<file path="config.mk">
export PLATFORM = asap7
export DESIGN_NAME = cond_branch_control
export DESIGN_NICKNAME = d
export VERILOG_FILES = /design/src/rtl/cond_branch_control.sv
export SDC_FILE = /design/constraint.sdc
export NUM_CORES = 1
export LEC_CHECK = 0
export CAP_MARGIN = 30
export CORE_MARGIN = 0.5
export CORE_UTILIZATION = 60
export CORNER = BC
export CTS_BUF_LIST = BUFx8_ASAP7_75t_R
export DETAILED_ROUTE_END_ITERATION = 8
export DONT_BUFFER_PORTS = 1
export PLACE_DENSITY = 0.79
export SLEW_MARGIN = 20
export SYNTH_ARGS = -nofsm -noshare
export SYNTH_HDL_FRONTEND = slang
export SYNTH_SLANG_ARGS = --single-unit
</file>
<file path="constraint.sdc">
# times in ps, capacitances in fF
create_clock -name clk_w_i -period 285 [get_ports clk_w_i]
set_input_delay 28.5 -clock clk_w_i [delete_from_list [all_inputs] [get_ports clk_w_i]]
set_output_delay 28.5 -clock clk_w_i [all_outputs]
set_load 2 [all_outputs]
</file>
<file path="src/rtl/cond_branch_control.sv">
// Conditional-branch resolve: funct3 picks one comparator flag (zero latency), plus a registered
// copy of the decision and a wrapping taken-branch counter. No backpressure; all inputs are consumed every cycle.
module cond_branch_control #(
    parameter int unsigned CNT_W = 16
) (
    input  logic             clk_w_i,
    input  logic             rst_w_i_h,
    input  logic [2:0]       funct_3_w_i,
    input  logic             eq_w_i_h,
    input  logic             gteu_w_i_h,
    input  logic             gtes_w_i_h,
    input  logic             ltu_w_i_h,
    input  logic             lts_w_i_h,
    input  logic             cmp_branch_w_i_h,
    output logic             cond_branch_w_o_h,
    output logic             illegal_w_o_h,
    output logic             cond_branch_r_o_h,
    output logic [CNT_W-1:0] taken_cnt_r_o
);

    logic             sel_flag;
    logic             reserved;
    logic             cond_branch_r_d;
    logic             cond_branch_r_q;
    logic [CNT_W-1:0] taken_cnt_d;
    logic [CNT_W-1:0] taken_cnt_q;

    // Only the selected flag reaches the result, so inconsistent flag sets cannot leak through.
    always_comb begin
        sel_flag = 1'b0;
        reserved = 1'b0;
        case (funct_3_w_i)
            3'b000:         sel_flag = eq_w_i_h;
            3'b001:         sel_flag = ~eq_w_i_h;
            3'b010, 3'b011: reserved = 1'b1;
            3'b100:         sel_flag = lts_w_i_h;
            3'b101:         sel_flag = gtes_w_i_h;
            3'b110:         sel_flag = ltu_w_i_h;
            3'b111:         sel_flag = gteu_w_i_h;
        endcase
    end

    assign cond_branch_w_o_h = cmp_branch_w_i_h & sel_flag;
    assign illegal_w_o_h     = cmp_branch_w_i_h & reserved;

    always_comb begin
        cond_branch_r_d = cond_branch_w_o_h;
        taken_cnt_d     = taken_cnt_q;
        if (cond_branch_w_o_h) begin
            taken_cnt_d = taken_cnt_q + CNT_W'(1);
        end
    end

    always_ff @(posedge clk_w_i or posedge rst_w_i_h) begin
        if (rst_w_i_h) begin
            cond_branch_r_q <= 1'b0;
            taken_cnt_q     <= '0;
        end else begin
            cond_branch_r_q <= cond_branch_r_d;
            taken_cnt_q     <= taken_cnt_d;
        end
    end

    assign cond_branch_r_o_h = cond_branch_r_q;
    assign taken_cnt_r_o     = taken_cnt_q;

endmodule

</file>
Yosys cells after proc, flatten, opt, wreduce, memory -nomap -nowiden
Cells that the tools add are included.
{ "totals": {"word_cells": 17, "in_bits": 11, "output_inout_bits": 19, "reg_bits": 17} }
{ "op_classes": {"bitwise": 3, "addsub": 1, "mux": 2, "reduce_logical": 2, "n_eq_ne": 7} }
{ "ops": {"columns": ["op", "count"], "rows": [
  ["$add 16x1->16 const B", 1],
  ["$eq 3x3->1 const B", 4],
  ["$eq 3x2->1 const B", 2],
  ["$pmux 1 s6", 1],
  ["$eq 3x1->1 const B", 1],
  ["$logic_not 3->1", 1],
  ["$and 1x1->1", 2],
  ["$reduce_or 2->1", 1],
  ["$mux 1", 1],
  ["$not 1->1", 1]
]} }

Longest topological paths before layout
Gate-level depths: netlist of run 1.
{ "logic_depth": {"depth_word": 4, "mapped_depth": 6, "mapped_depth_nobuf": 5} }

Worst setup path after synthesis of run 1
No wires, ideal clock.
{ "synth_timing": {"path_type": "reg-to-reg", "start": "register taken_cnt_q[0], in the netlist taken_cnt_r_o[0]", "end": "register taken_cnt_q[13], in the netlist taken_cnt_r_o[13]", "setup_slack_ps": 105.5, "setup_time_ps": 15.4, "path_buffers": 0, "path_stages_with_launch": 6, "arrival_ps": 164.1, "cell_sequence": "DFFASRHQNx1 > OR4x1 > OR5x1 > NOR2x1 > OA21x2 > XNOR2x1"} }
{ "synth_between": {"elab_chain_len": 1} }
{ "synth_rtl": {"columns": ["item", "line", "rtl"], "rows": [
  ["start: declaration", "26", "logic [CNT_W-1:0] taken_cnt_q;"],
  ["start signal: assignment", "60", "taken_cnt_q <= taken_cnt_d;"],
  ["$add 16x1->16", "50", "taken_cnt_d = taken_cnt_q + CNT_W'(1);"]
]} }
No other way between the ends.
A chain may end at the register's enable or synchronous reset.

Final worst setup path of run 1
Ends and elaborated chain as after synthesis.

==> run_results.csv, run 1 <==
group,metric,value,unit
yosys,avgSynthCellArea,0.141,sq um
floorplan,core,24.1,sq um
routing,wire_per_inst,1.39,microns
yosys,ys_top_cells_by_area,"DFFASRHQNx1 (43%), XNOR2x1 (8.1%), INVx1 (6.4%), NOR2x1 (6.4%), XNOR2x2 (6.4%)",
cts,post_cts_resize_count,0,
yosys,ys_seq_area_share,42.6,%
worst_setup_path,critPathMaxFanout,4,
power_and_ir_drop,cellLeakagePower,0.00916,uW
worst_setup_path,critPathTopFamily,"simple AND/OR/NAND/NOR gates",
yosys,synth_cell_types,26,
worst_setup_path,setup.worst_path.end,"taken_cnt_r_o[13]$_DFFE_PP0P_",
worst_setup_path,startpoint,"taken_cnt_r_o[0]$_DFFE_PP0P_",
power_and_ir_drop,switching_share,39.9,%
cts,clkLatencyLatePin,33,ps
worst_setup_path,path_cells,"OR4x1, OR5x1, NOR2x1, OA21x2, XNOR2x1",
place,dp_slack,97.4,ps
yosys,synth_top_area_share,42.6,%
yosys,post-synth-top-area-cell,"DFFASRHQNx1",
power_and_ir_drop,irDropWorstVdd,0.0118,V
yosys,netlist_area,15.1,sq um
yosys,yosysMostFrequentCell,"INVx1",
timing,setup_viol,0,
global_routing,grt_overflow_total,0,
flow_run,maxCapViolCount,0,
timing,maxSlewViolCount,0,
routing,drtAntennaViolNets,0,
worst_setup_path,reg2reg_setup_slack,96,ps
cts,cts.path.max_buffers,2,
cts,htreeDepth,1,
worst_setup_path,rr_endpoint,"taken_cnt_r_o[13]$_DFFE_PP0P_",
place,gp_congestion,0.534,
floorplan,chipHeight,6.02,microns
timing,worst_slack,96.1,ps
worst_setup_path,reg2regPathDepth,5,
worst_setup_path,crit_type,"reg2reg",
place,io_buffer_count,0,
worst_setup_path,slowest_stage,"DFFASRHQNx1",
yosys,ys_warn_count,1,
power_and_ir_drop,seqPwrFrac,43.1,%
cts,clock_sinks,17,
timing,skew,1.20,ps
final_layout,n_antenna_cell,0,
timing,layout_min_cycle_time,189,ps
final_layout,area.sequential,6.44,sq um
cts,cts_buffers,3,
routing,remaining_drc_errors,0,
power_and_ir_drop,p_sw,192,uW
floorplan,start_util,62.7,%
routing,first_pass_iters,2,
cts,holdBufCountCts,0,
worst_hold_path,hp-class,"in2async",
timing,rsz0062_at_grt,"false",
outcome,status,"finished, final reports clean",
cts,cts_setup_buffers,0,
yosys,synthArstFlopShare,100,%
routing,wl_m2,78,microns
cts,clockRootBuffer,"BUFx8",
final_layout,multi_input_area,7.46,sq um
yosys,syn_inst,107,
timing,hold_viol,0,
floorplan,dieWidth,6.02,microns
global_routing,grt_usage,8.55,%
global_routing,grt_start_max_net_pins,18,
power_and_ir_drop,clkPwrFrac,16.2,%
yosys,ys_ff_latch,17,
final_layout,num-fill-cells,129,
final_layout,post-route-util,71.4,%
worst_setup_path,crit_path_end_kind,"flop",
final_layout,layout.nets,137,
worst_setup_path,reg2reg_from,"taken_cnt_r_o[0]$_DFFE_PP0P_",
power_and_ir_drop,combPwrFrac,40.7,%
global_routing,grt_pass1_vias,912,
power_and_ir_drop,p_int,290,uW
worst_setup_path,cp.required,305,ps
routing,num_vias,975,
final_layout,drive_above_1_share,20.8,%
floorplan,die_area,36.3,sq um
routing,wl_m4,18,microns
floorplan,rows,18,
final_layout,area_growth,14.0,%
worst_setup_path,cpPeakStageDelay,53,ps
timing,fin_crit_sh,66.3,%
timing,fmax,5290,MHz
cts,path_clk_slew,10,ps
floorplan,ios,30,
routing,drtIter0Drc,3,
routing,wl_m3,117,microns
timing,worst_slew_pin_slew,99.7,ps
worst_setup_path,cp.depth,5,
yosys,synth_top_flop_cell,"DFFASRHQNx1",
routing,drt-total-wl,224,microns
routing,routed_via_density,6.06,
worst_setup_path,start_kind,"flop",
yosys,synth_common_cells,"INVx1 (22), DFFASRHQNx1 (17), NOR2x1 (11)",
global_routing,grt_pass1_wl,378,microns
timing,slew_headroom,68.9,%
worst_setup_path,worst-path-buf-inv,0,
worst_setup_path,crit_arrival,209,ps
power_and_ir_drop,p_per_area,27900,mW/mm^2
place,place_hpwl,182,microns
cts,cts_tree,"built",
timing,tns,0,ps
metal layers:
layer | part of all wire, % | GRT usage [%]
M7 | 0 | 0
M6 | 0 | 0
M4 | 8.0 | 2.54
M3 | 52 | 18.4
M2 | 35 | 17.7
M5 | 4.5 | 3.12
stage by stage:
stage | std cells | area, sq um | hold WS (ps) | total power, uW
4_1_cts | 161 | 17.2 | 6.57 | 484
6_report | 161 | 17.2 | 5.54 | 482
3_3_place_gp | 157 | 16.7 | 41.2 | 400
3_5_place_dp | 157 | 16.7 | 42.4 | 406
2_1_floorplan | 123 | 15.8 | 37.0 | 389
5_1_grt | 161 | 17.2 | 8.46 | 499
power groups by stage:
stage	Sequential (uW)	Clock, uW	Combinational (uW)
4_1_cts	208	78.9	197
5_1_grt	212	82.7	204
6_report	208	78.1	196
3_3_place_gp	207	0	193
2_1_floorplan	196	0	193
3_5_place_dp	209	0	196
sequential cells by signal, indices dropped and copies added, names as in the netlist:
name	flops
cond_branch_r_o_h	1
taken_cnt_r_o	16
worst min path at each step:
stage | slack [ps] | end | start | cells past startpoint
floorplan | 37 | cond_branch_r_o_h$_DFF_PP0_ | rst_w_i_h | 1
global placement | 41 | taken_cnt_r_o[13]$_DFFE_PP0P_ | rst_w_i_h | 1
detailed placement | 42 | taken_cnt_r_o[13]$_DFFE_PP0P_ | rst_w_i_h | 1
CTS | 7 | taken_cnt_r_o[13]$_DFFE_PP0P_ | rst_w_i_h | 1
global route | 8 | taken_cnt_r_o[13]$_DFFE_PP0P_ | rst_w_i_h | 1
finish | 6 | taken_cnt_r_o[13]$_DFFE_PP0P_ | rst_w_i_h | 1
cell usage in the layout, fill, tap and decap left out, drive strengths merged, types with 3 or more instances in the layout:
| master | Yosys | routed |
|---|---|---|
| XNOR2 | 13 | 13 |
| NOR2 | 11 | 11 |
| TIEHI | 1 | 17 |
| OR3 | 3 | 3 |
| AND2 | 4 | 4 |
| BUF | 2 | 3 |
| OR5 | 3 | 3 |
| INV | 22 | 23 |
| AOI21 | 5 | 5 |
| OA21 | 4 | 4 |
| AND3 | 6 | 6 |
| DFFASRHQN | 17 | 17 |
| OR4 | 3 | 3 |
worst reg2reg max path, stage by stage, from the launching register on:
cell and delay, ps:
DFFASRHQNx1 53, OR4x1 32, OR5x1 43, NOR2x1 11
OA21x2 20, XNOR2x1 16
cell type report:
class | instances | area share [%]
multi-input cells | 65 | 43.3
flip-flops and latches | 17 | 37.4
well taps | 36 | 6.09
inverters | 22 | 5.58
tie cells | 17 | 4.31
clock buffers | 3 | 3.04
clock inverters | 1 | 0.338
cells by family after synthesis:
logic type | after synthesis | synth area share (%)
XOR/XNOR | 13 | 14.5
AND/OR/NAND/NOR | 37 | 23.5
flip-flops | 17 | 42.6
AO/OA/AOI/OAI | 15 | 11.4
buffers and inverters | 24 | 7.80
other | 1 | 0.289
No activity file was read; power rests on OpenSTA's default activity.
==> inputs of run 2 (changes only) <==
--- a/config.mk
+++ b/config.mk
@@ -7,12 +7,12 @@
 export LEC_CHECK = 0
 export CAP_MARGIN = 30
 export CORE_MARGIN = 0.5
-export CORE_UTILIZATION = 60
+export CORE_UTILIZATION = 58
 export CORNER = BC
 export CTS_BUF_LIST = BUFx8_ASAP7_75t_R
 export DETAILED_ROUTE_END_ITERATION = 8
 export DONT_BUFFER_PORTS = 1
-export PLACE_DENSITY = 0.79
+export PLACE_DENSITY = 0.8
 export SLEW_MARGIN = 20
 export SYNTH_ARGS = -nofsm -noshare
 export SYNTH_HDL_FRONTEND = slang
==> constraint.sdc (replaced) <==
# times in ps, capacitances in fF
create_clock -name clk_w_i -period 169 [get_ports clk_w_i]
set_input_delay 16.9 -clock clk_w_i [delete_from_list [all_inputs] [get_ports clk_w_i]]
set_output_delay 16.9 -clock clk_w_i [all_outputs]
set_load 2 [all_outputs]
==> run_results.csv, run 2 (synthesized netlist as in run 1, its figures left out) <==
group,metric,value,unit
power_and_ir_drop,clkPwrFrac,14.0,%
power_and_ir_drop,power,951,uW
outcome,status,"complete, but fails checks",
timing,tns,-3.96,ps
worst_setup_path,crit_path_end_kind,"flop",
cts,clkLatencyLatePin,33,ps
timing,fin_crit_sh,101,%
routing,drtAntennaViolNets,0,
timing,slew_headroom,68.3,%
global_routing,grt_usage,9.00,%
power_and_ir_drop,combPwrFrac,53.8,%
timing,setup_viol,2,
global_routing,grt_overflow_total,0,
routing,first_pass_iters,2,
cts,htreeDepth,1,
routing,routed_via_density,5.66,
floorplan,ios,30,
place,io_buffer_count,0,
routing,drt-total-wl,245,microns
timing,layout_min_cycle_time,171,ps
place,placed_cell_area,18.2,sq um
worst_setup_path,cp.required,189,ps
final_layout,area.sequential,6.44,sq um
timing,skew,1.16,ps
final_layout,design_area,19.3,sq um
cts,clockRootBuffer,"BUFx8",
cts,cts_tree,"built",
global_routing,grt_pass1_vias,1009,
routing,num_vias,1035,
routing,wl_m4,25,microns
place,place_hpwl,195,microns
global_routing,grt_pass1_wl,405,microns
power_and_ir_drop,p_per_area,49200,mW/mm^2
timing,worst_slew_pin_slew,101,ps
worst_hold_path,hp-class,"in2async",
place,gp_congestion,0.517,
final_layout,n_antenna_cell,0,
floorplan,chipHeight,6.11,microns
final_layout,layout_commonest_cell,"INVx1",
timing,hold_viol,0,
worst_setup_path,start_kind,"flop",
place,dp_slack,-5.60,ps
final_layout,area_growth,27.7,%
final_layout,drive_above_1_share,34.0,%
power_and_ir_drop,irDropWorstVdd,0.0213,V
flow_run,maxCapViolCount,0,
final_layout,layout.nets,159,
cts,cts_buffers,3,
power_and_ir_drop,p_int,593,uW
routing,wire_per_inst,1.34,microns
floorplan,dieWidth,6.11,microns
power_and_ir_drop,seqPwrFrac,32.1,%
floorplan,start_util,62.0,%
power_and_ir_drop,p_sw,358,uW
final_layout,multi_input_area,7.64,sq um
timing,fmax,5830,MHz
routing,remaining_drc_errors,0,
timing,hold_ws,6.09,ps
cts,clock_sinks,17,
worst_setup_path,critPathMaxFanout,3,
power_and_ir_drop,switching_share,37.7,%
worst_setup_path,crit_arrival,191,ps
floorplan,core,24.4,sq um
outcome,failed_checks,"negative setup slack",
final_layout,largest_register_ffs,16,
final_layout,final_cell_mix,"INVx1 (22), BUFx3 (21), DFFASRHQNx1 (17), TIEHIx1 (17), NOR2x1 (10)",
cts,cts.path.max_buffers,2,
cts,path_clk_slew,11,ps
global_routing,grt_start_max_net_pins,18,
final_layout,num-fill-cells,132,
worst_setup_path,crit_type,"reg2reg",
floorplan,rows,18,
routing,wl_m3,121,microns
timing,worst_slack,-2.44,ps
power_and_ir_drop,cellLeakagePower,0.0110,uW
timing,maxSlewViolCount,0,
floorplan,die_area,37.3,sq um
routing,wl_m2,86,microns
timing,rsz0062_at_grt,"true",
routing,drtIter0Drc,24,
run 2: worst max-delay path, cell delays in order, from the launching register on:
cell and delay (ps):
DFFASRHQNx1 43, OR4x1 31, OR5x1 38, NOR2x1 10, OA21x2 19, XNOR2x1 16
run 2: timing repair:
action	CTS	global route
endpoints found under the setup margin	4	7
resized for setup	2	1
setup buffers	2	2
pin swaps	4	4
hold buffers	1	0
hold endpoints to repair	17	0
run 2: layout make-up:
cell class                      count  share of cell area, %
Clock buffer                        3                   2.71
Clock inverter                      1                  0.302
Inverter                           22                   4.98
Timing Repair Buffer               22                   9.88
Multi-Input combinational cell     65                   39.5
Tie cell                           17                   3.85
Sequential cell                    17                   33.3
Tap cell                           36                   5.43
run 2: power by group through the flow:
| stage | logic, uW | clock network [uW] | registers (uW) |
|---|---|---|---|
| after floorplan | 326 | 0 | 330 |
| after detailed placement | 475 | 0 | 310 |
| after global routing | 533 | 140 | 311 |
| final | 512 | 134 | 306 |
| after CTS | 485 | 134 | 306 |
| after global placement | 471 | 0 | 307 |
run 2: per-layer routing:
| layer | GRT usage, % | part of all wire, % | vias to the layer above |
|---|---|---|---|
| M7 | 0 | 0 | - |
| M6 | 0 | 0 | 0 |
| M5 | 3.78 | 4.9 | 0 |
| M4 | 2.61 | 10 | 22 |
| M3 | 18.4 | 49 | 64 |
| M2 | 19.6 | 35 | 547 |
| M1 | - | - | 402 |
run 2: final timing paths:
path	startpoint	to	slack, ps	depth (start not counted)
worst max-delay path	taken_cnt_r_o[0]$_DFFE_PP0P_	taken_cnt_r_o[13]$_DFFE_PP0P_	-2	5
worst min-delay path	rst_w_i_h	taken_cnt_r_o[12]$_DFFE_PP0P_	6	2
worst max register to register	taken_cnt_r_o[0]$_DFFE_PP0P_	taken_cnt_r_o[13]$_DFFE_PP0P_	-2	5
worst min register to register	taken_cnt_r_o[3]$_DFFE_PP0P_	taken_cnt_r_o[3]$_DFFE_PP0P_	50	2
max in group asynchronous	rst_w_i_h	taken_cnt_r_o[15]$_DFFE_PP0P_	147	2
min in group clk_w_i	funct_3_w_i[2]	taken_cnt_r_o[12]$_DFFE_PP0P_	17	4
run 2: through the flow:
step	std cells	utilization, %
6_report	183	79.2
3_5_place_dp	174	74.4
3_3_place_gp	174	74.4
5_1_grt	183	79.2
2_1_floorplan	123	-
4_1_cts	181	78.1
==> inputs of run 3 (changes only) <==
--- a/config.mk
+++ b/config.mk
@@ -6,13 +6,12 @@
 export NUM_CORES = 1
 export LEC_CHECK = 0
 export CAP_MARGIN = 30
-export CORE_MARGIN = 0.5
-export CORE_UTILIZATION = 58
+export CORE_UTILIZATION = 60
 export CORNER = BC
 export CTS_BUF_LIST = BUFx8_ASAP7_75t_R
 export DETAILED_ROUTE_END_ITERATION = 8
 export DONT_BUFFER_PORTS = 1
-export PLACE_DENSITY = 0.8
+export PLACE_DENSITY = 0.79
 export SLEW_MARGIN = 20
 export SYNTH_ARGS = -nofsm -noshare
 export SYNTH_HDL_FRONTEND = slang
==> constraint.sdc (replaced) <==
# times in ps, capacitances in fF
create_clock -name clk_w_i -period 192 [get_ports clk_w_i]
set_input_delay 19.2 -clock clk_w_i [delete_from_list [all_inputs] [get_ports clk_w_i]]
set_output_delay 19.2 -clock clk_w_i [all_outputs]
set_load 2 [all_outputs]
==> run_results.csv, run 3 (synthesized netlist as in run 1, its figures left out) <==
group,metric,value,unit
routing,drtIter0Drc,28,
timing,slew_headroom,67.7,%
final_layout,drive_above_1_share,25.9,%
worst_setup_path,path_cells,"OR4x1, OR5x1, NOR2x1, OA21x2, XNOR2x1",
floorplan,core,24.1,sq um
routing,remaining_drc_errors,0,
timing,hold_viol,0,
routing,first_pass_iters,4,
floorplan,die_area,49.3,sq um
worst_setup_path,cp.required,212,ps
timing,maxSlewViolCount,0,
timing,worst_slew_pin_slew,103,ps
final_layout,n_antenna_cell,0,
worst_setup_path,crit_type,"reg2reg",
worst_hold_path,hp-class,"in2async",
cts,htreeDepth,1,
routing,wl_m4,31,microns
worst_setup_path,critPathMaxFanout,3,
place,gp_congestion,0.532,
global_routing,grt_start_max_net_pins,18,
cts,cts_buffers,3,
final_layout,largest_register_ffs,16,
worst_setup_path,crit_path_end_kind,"flop",
final_layout,final_cell_mix,"INVx1 (23), DFFASRHQNx1 (17), TIEHIx1 (17), NOR2x1 (11), BUFx3 (9)",
floorplan,ios,30,
routing,drt-total-wl,259,microns
final_layout,area_growth,19.6,%
floorplan,start_util,62.7,%
final_layout,area.sequential,6.44,sq um
global_routing,grt_pass1_vias,973,
cts,cts_setup_buffers,0,
worst_setup_path,cpPeakStageDelay,47,ps
worst_setup_path,reg2regPathDepth,5,
timing,layout_min_cycle_time,180,ps
timing,skew,0.972,ps
timing,rsz0062_at_grt,"false",
routing,drtAntennaViolNets,0,
final_layout,multi_input_area,7.46,sq um
routing,wl_m2,85,microns
floorplan,dieWidth,7.02,microns
cts,clkLatencyLatePin,33,ps
cts,holdBufCountCts,1,
routing,wire_per_inst,1.51,microns
power_and_ir_drop,power,762,uW
power_and_ir_drop,irDropWorstVdd,0.0167,V
timing,tns,0,ps
timing,fin_crit_sh,93.7,%
place,io_buffer_count,0,
cts,clockRootBuffer,"BUFx8",
global_routing,grt_pass1_wl,417,microns
global_routing,grt_overflow_total,0,
worst_setup_path,start_kind,"flop",
final_layout,post-route-util,74.9,%
floorplan,rows,18,
global_routing,grt_usage,6.72,%
final_layout,design_area,18.1,sq um
timing,fmax,5560,MHz
cts,cts_tree,"built",
final_layout,num-fill-cells,134,
power_and_ir_drop,cellLeakagePower,0.00984,uW
final_layout,layout_commonest_cell,"INVx1",
outcome,status,"finished, final reports clean",
worst_setup_path,slowest_stage,"DFFASRHQNx1",
power_and_ir_drop,p_per_area,42100,mW/mm^2
cts,cts.path.max_buffers,2,
routing,routed_via_density,5.82,
worst_setup_path,crit_arrival,199,ps
timing,setup_viol,0,
place,placed_cell_area,17.5,sq um
routing,num_vias,995,
final_layout,layout.nets,147,
cts,clock_sinks,17,
routing,wl_m3,129,microns
place,place_hpwl,217,microns
floorplan,chipHeight,7.02,microns
flow_run,maxCapViolCount,0,
cts,path_clk_slew,10,ps
cts,post_cts_resize_count,0,
run 3: final cells by class:
class                           count  area share, %
Inverter                           22           5.32
Multi-Input combinational cell     65           41.3
Tap cell                           36           5.80
Sequential cell                    17           35.6
Timing Repair Buffer               10           4.75
Clock inverter                      1          0.242
Tie cell                           17           4.11
Clock buffer                        3           2.90
run 3: metal layers:
layer,track usage (%),vias up,part of all wire (%)
M3,14.2,75,50
M6,0,0,0
M1,-,381,-
M4,3.79,16,12
M7,0,-,0
M2,12.0,523,33
M5,3.10,0,5.0
run 3: power by group:
part,switching (uW),internal [uW]
Clock,43.1,72.0
Combinational,195,170
Sequential,55.7,226
Total,294,468
run 3: per-stage QoR:
stage,setup WS (ps),hold WS [ps],cells
final,12.2,8.95,171
after global routing,7.13,10.5,171
after CTS,11.7,9.69,171
after detailed placement,13.3,33.0,166
after global placement,14.5,32.1,166
after floorplan,12.5,27.7,123
run 3: worst paths after layout:
path	to	startpoint	slack [ps]
setup / recovery	taken_cnt_r_o[13]$_DFFE_PP0P_	taken_cnt_r_o[1]$_DFFE_PP0P_	12
hold / removal	cond_branch_r_o_h$_DFF_PP0_	rst_w_i_h	9
setup reg to reg	taken_cnt_r_o[13]$_DFFE_PP0P_	taken_cnt_r_o[1]$_DFFE_PP0P_	12
hold reg to reg	taken_cnt_r_o[5]$_DFFE_PP0P_	taken_cnt_r_o[5]$_DFFE_PP0P_	44
max in group asynchronous	taken_cnt_r_o[14]$_DFFE_PP0P_	rst_w_i_h	166
min in group clk_w_i	taken_cnt_r_o[12]$_DFFE_PP0P_	funct_3_w_i[2]	20
run 3: critical path: cells and delay by family, from the launching register on:
| family | cells | cell delay, ps |
|---|---|---|
| simple gates | 3 | 83 |
| flops | 1 | 47 |
| compound gates | 1 | 20 |
| xor+xnor | 1 | 16 |
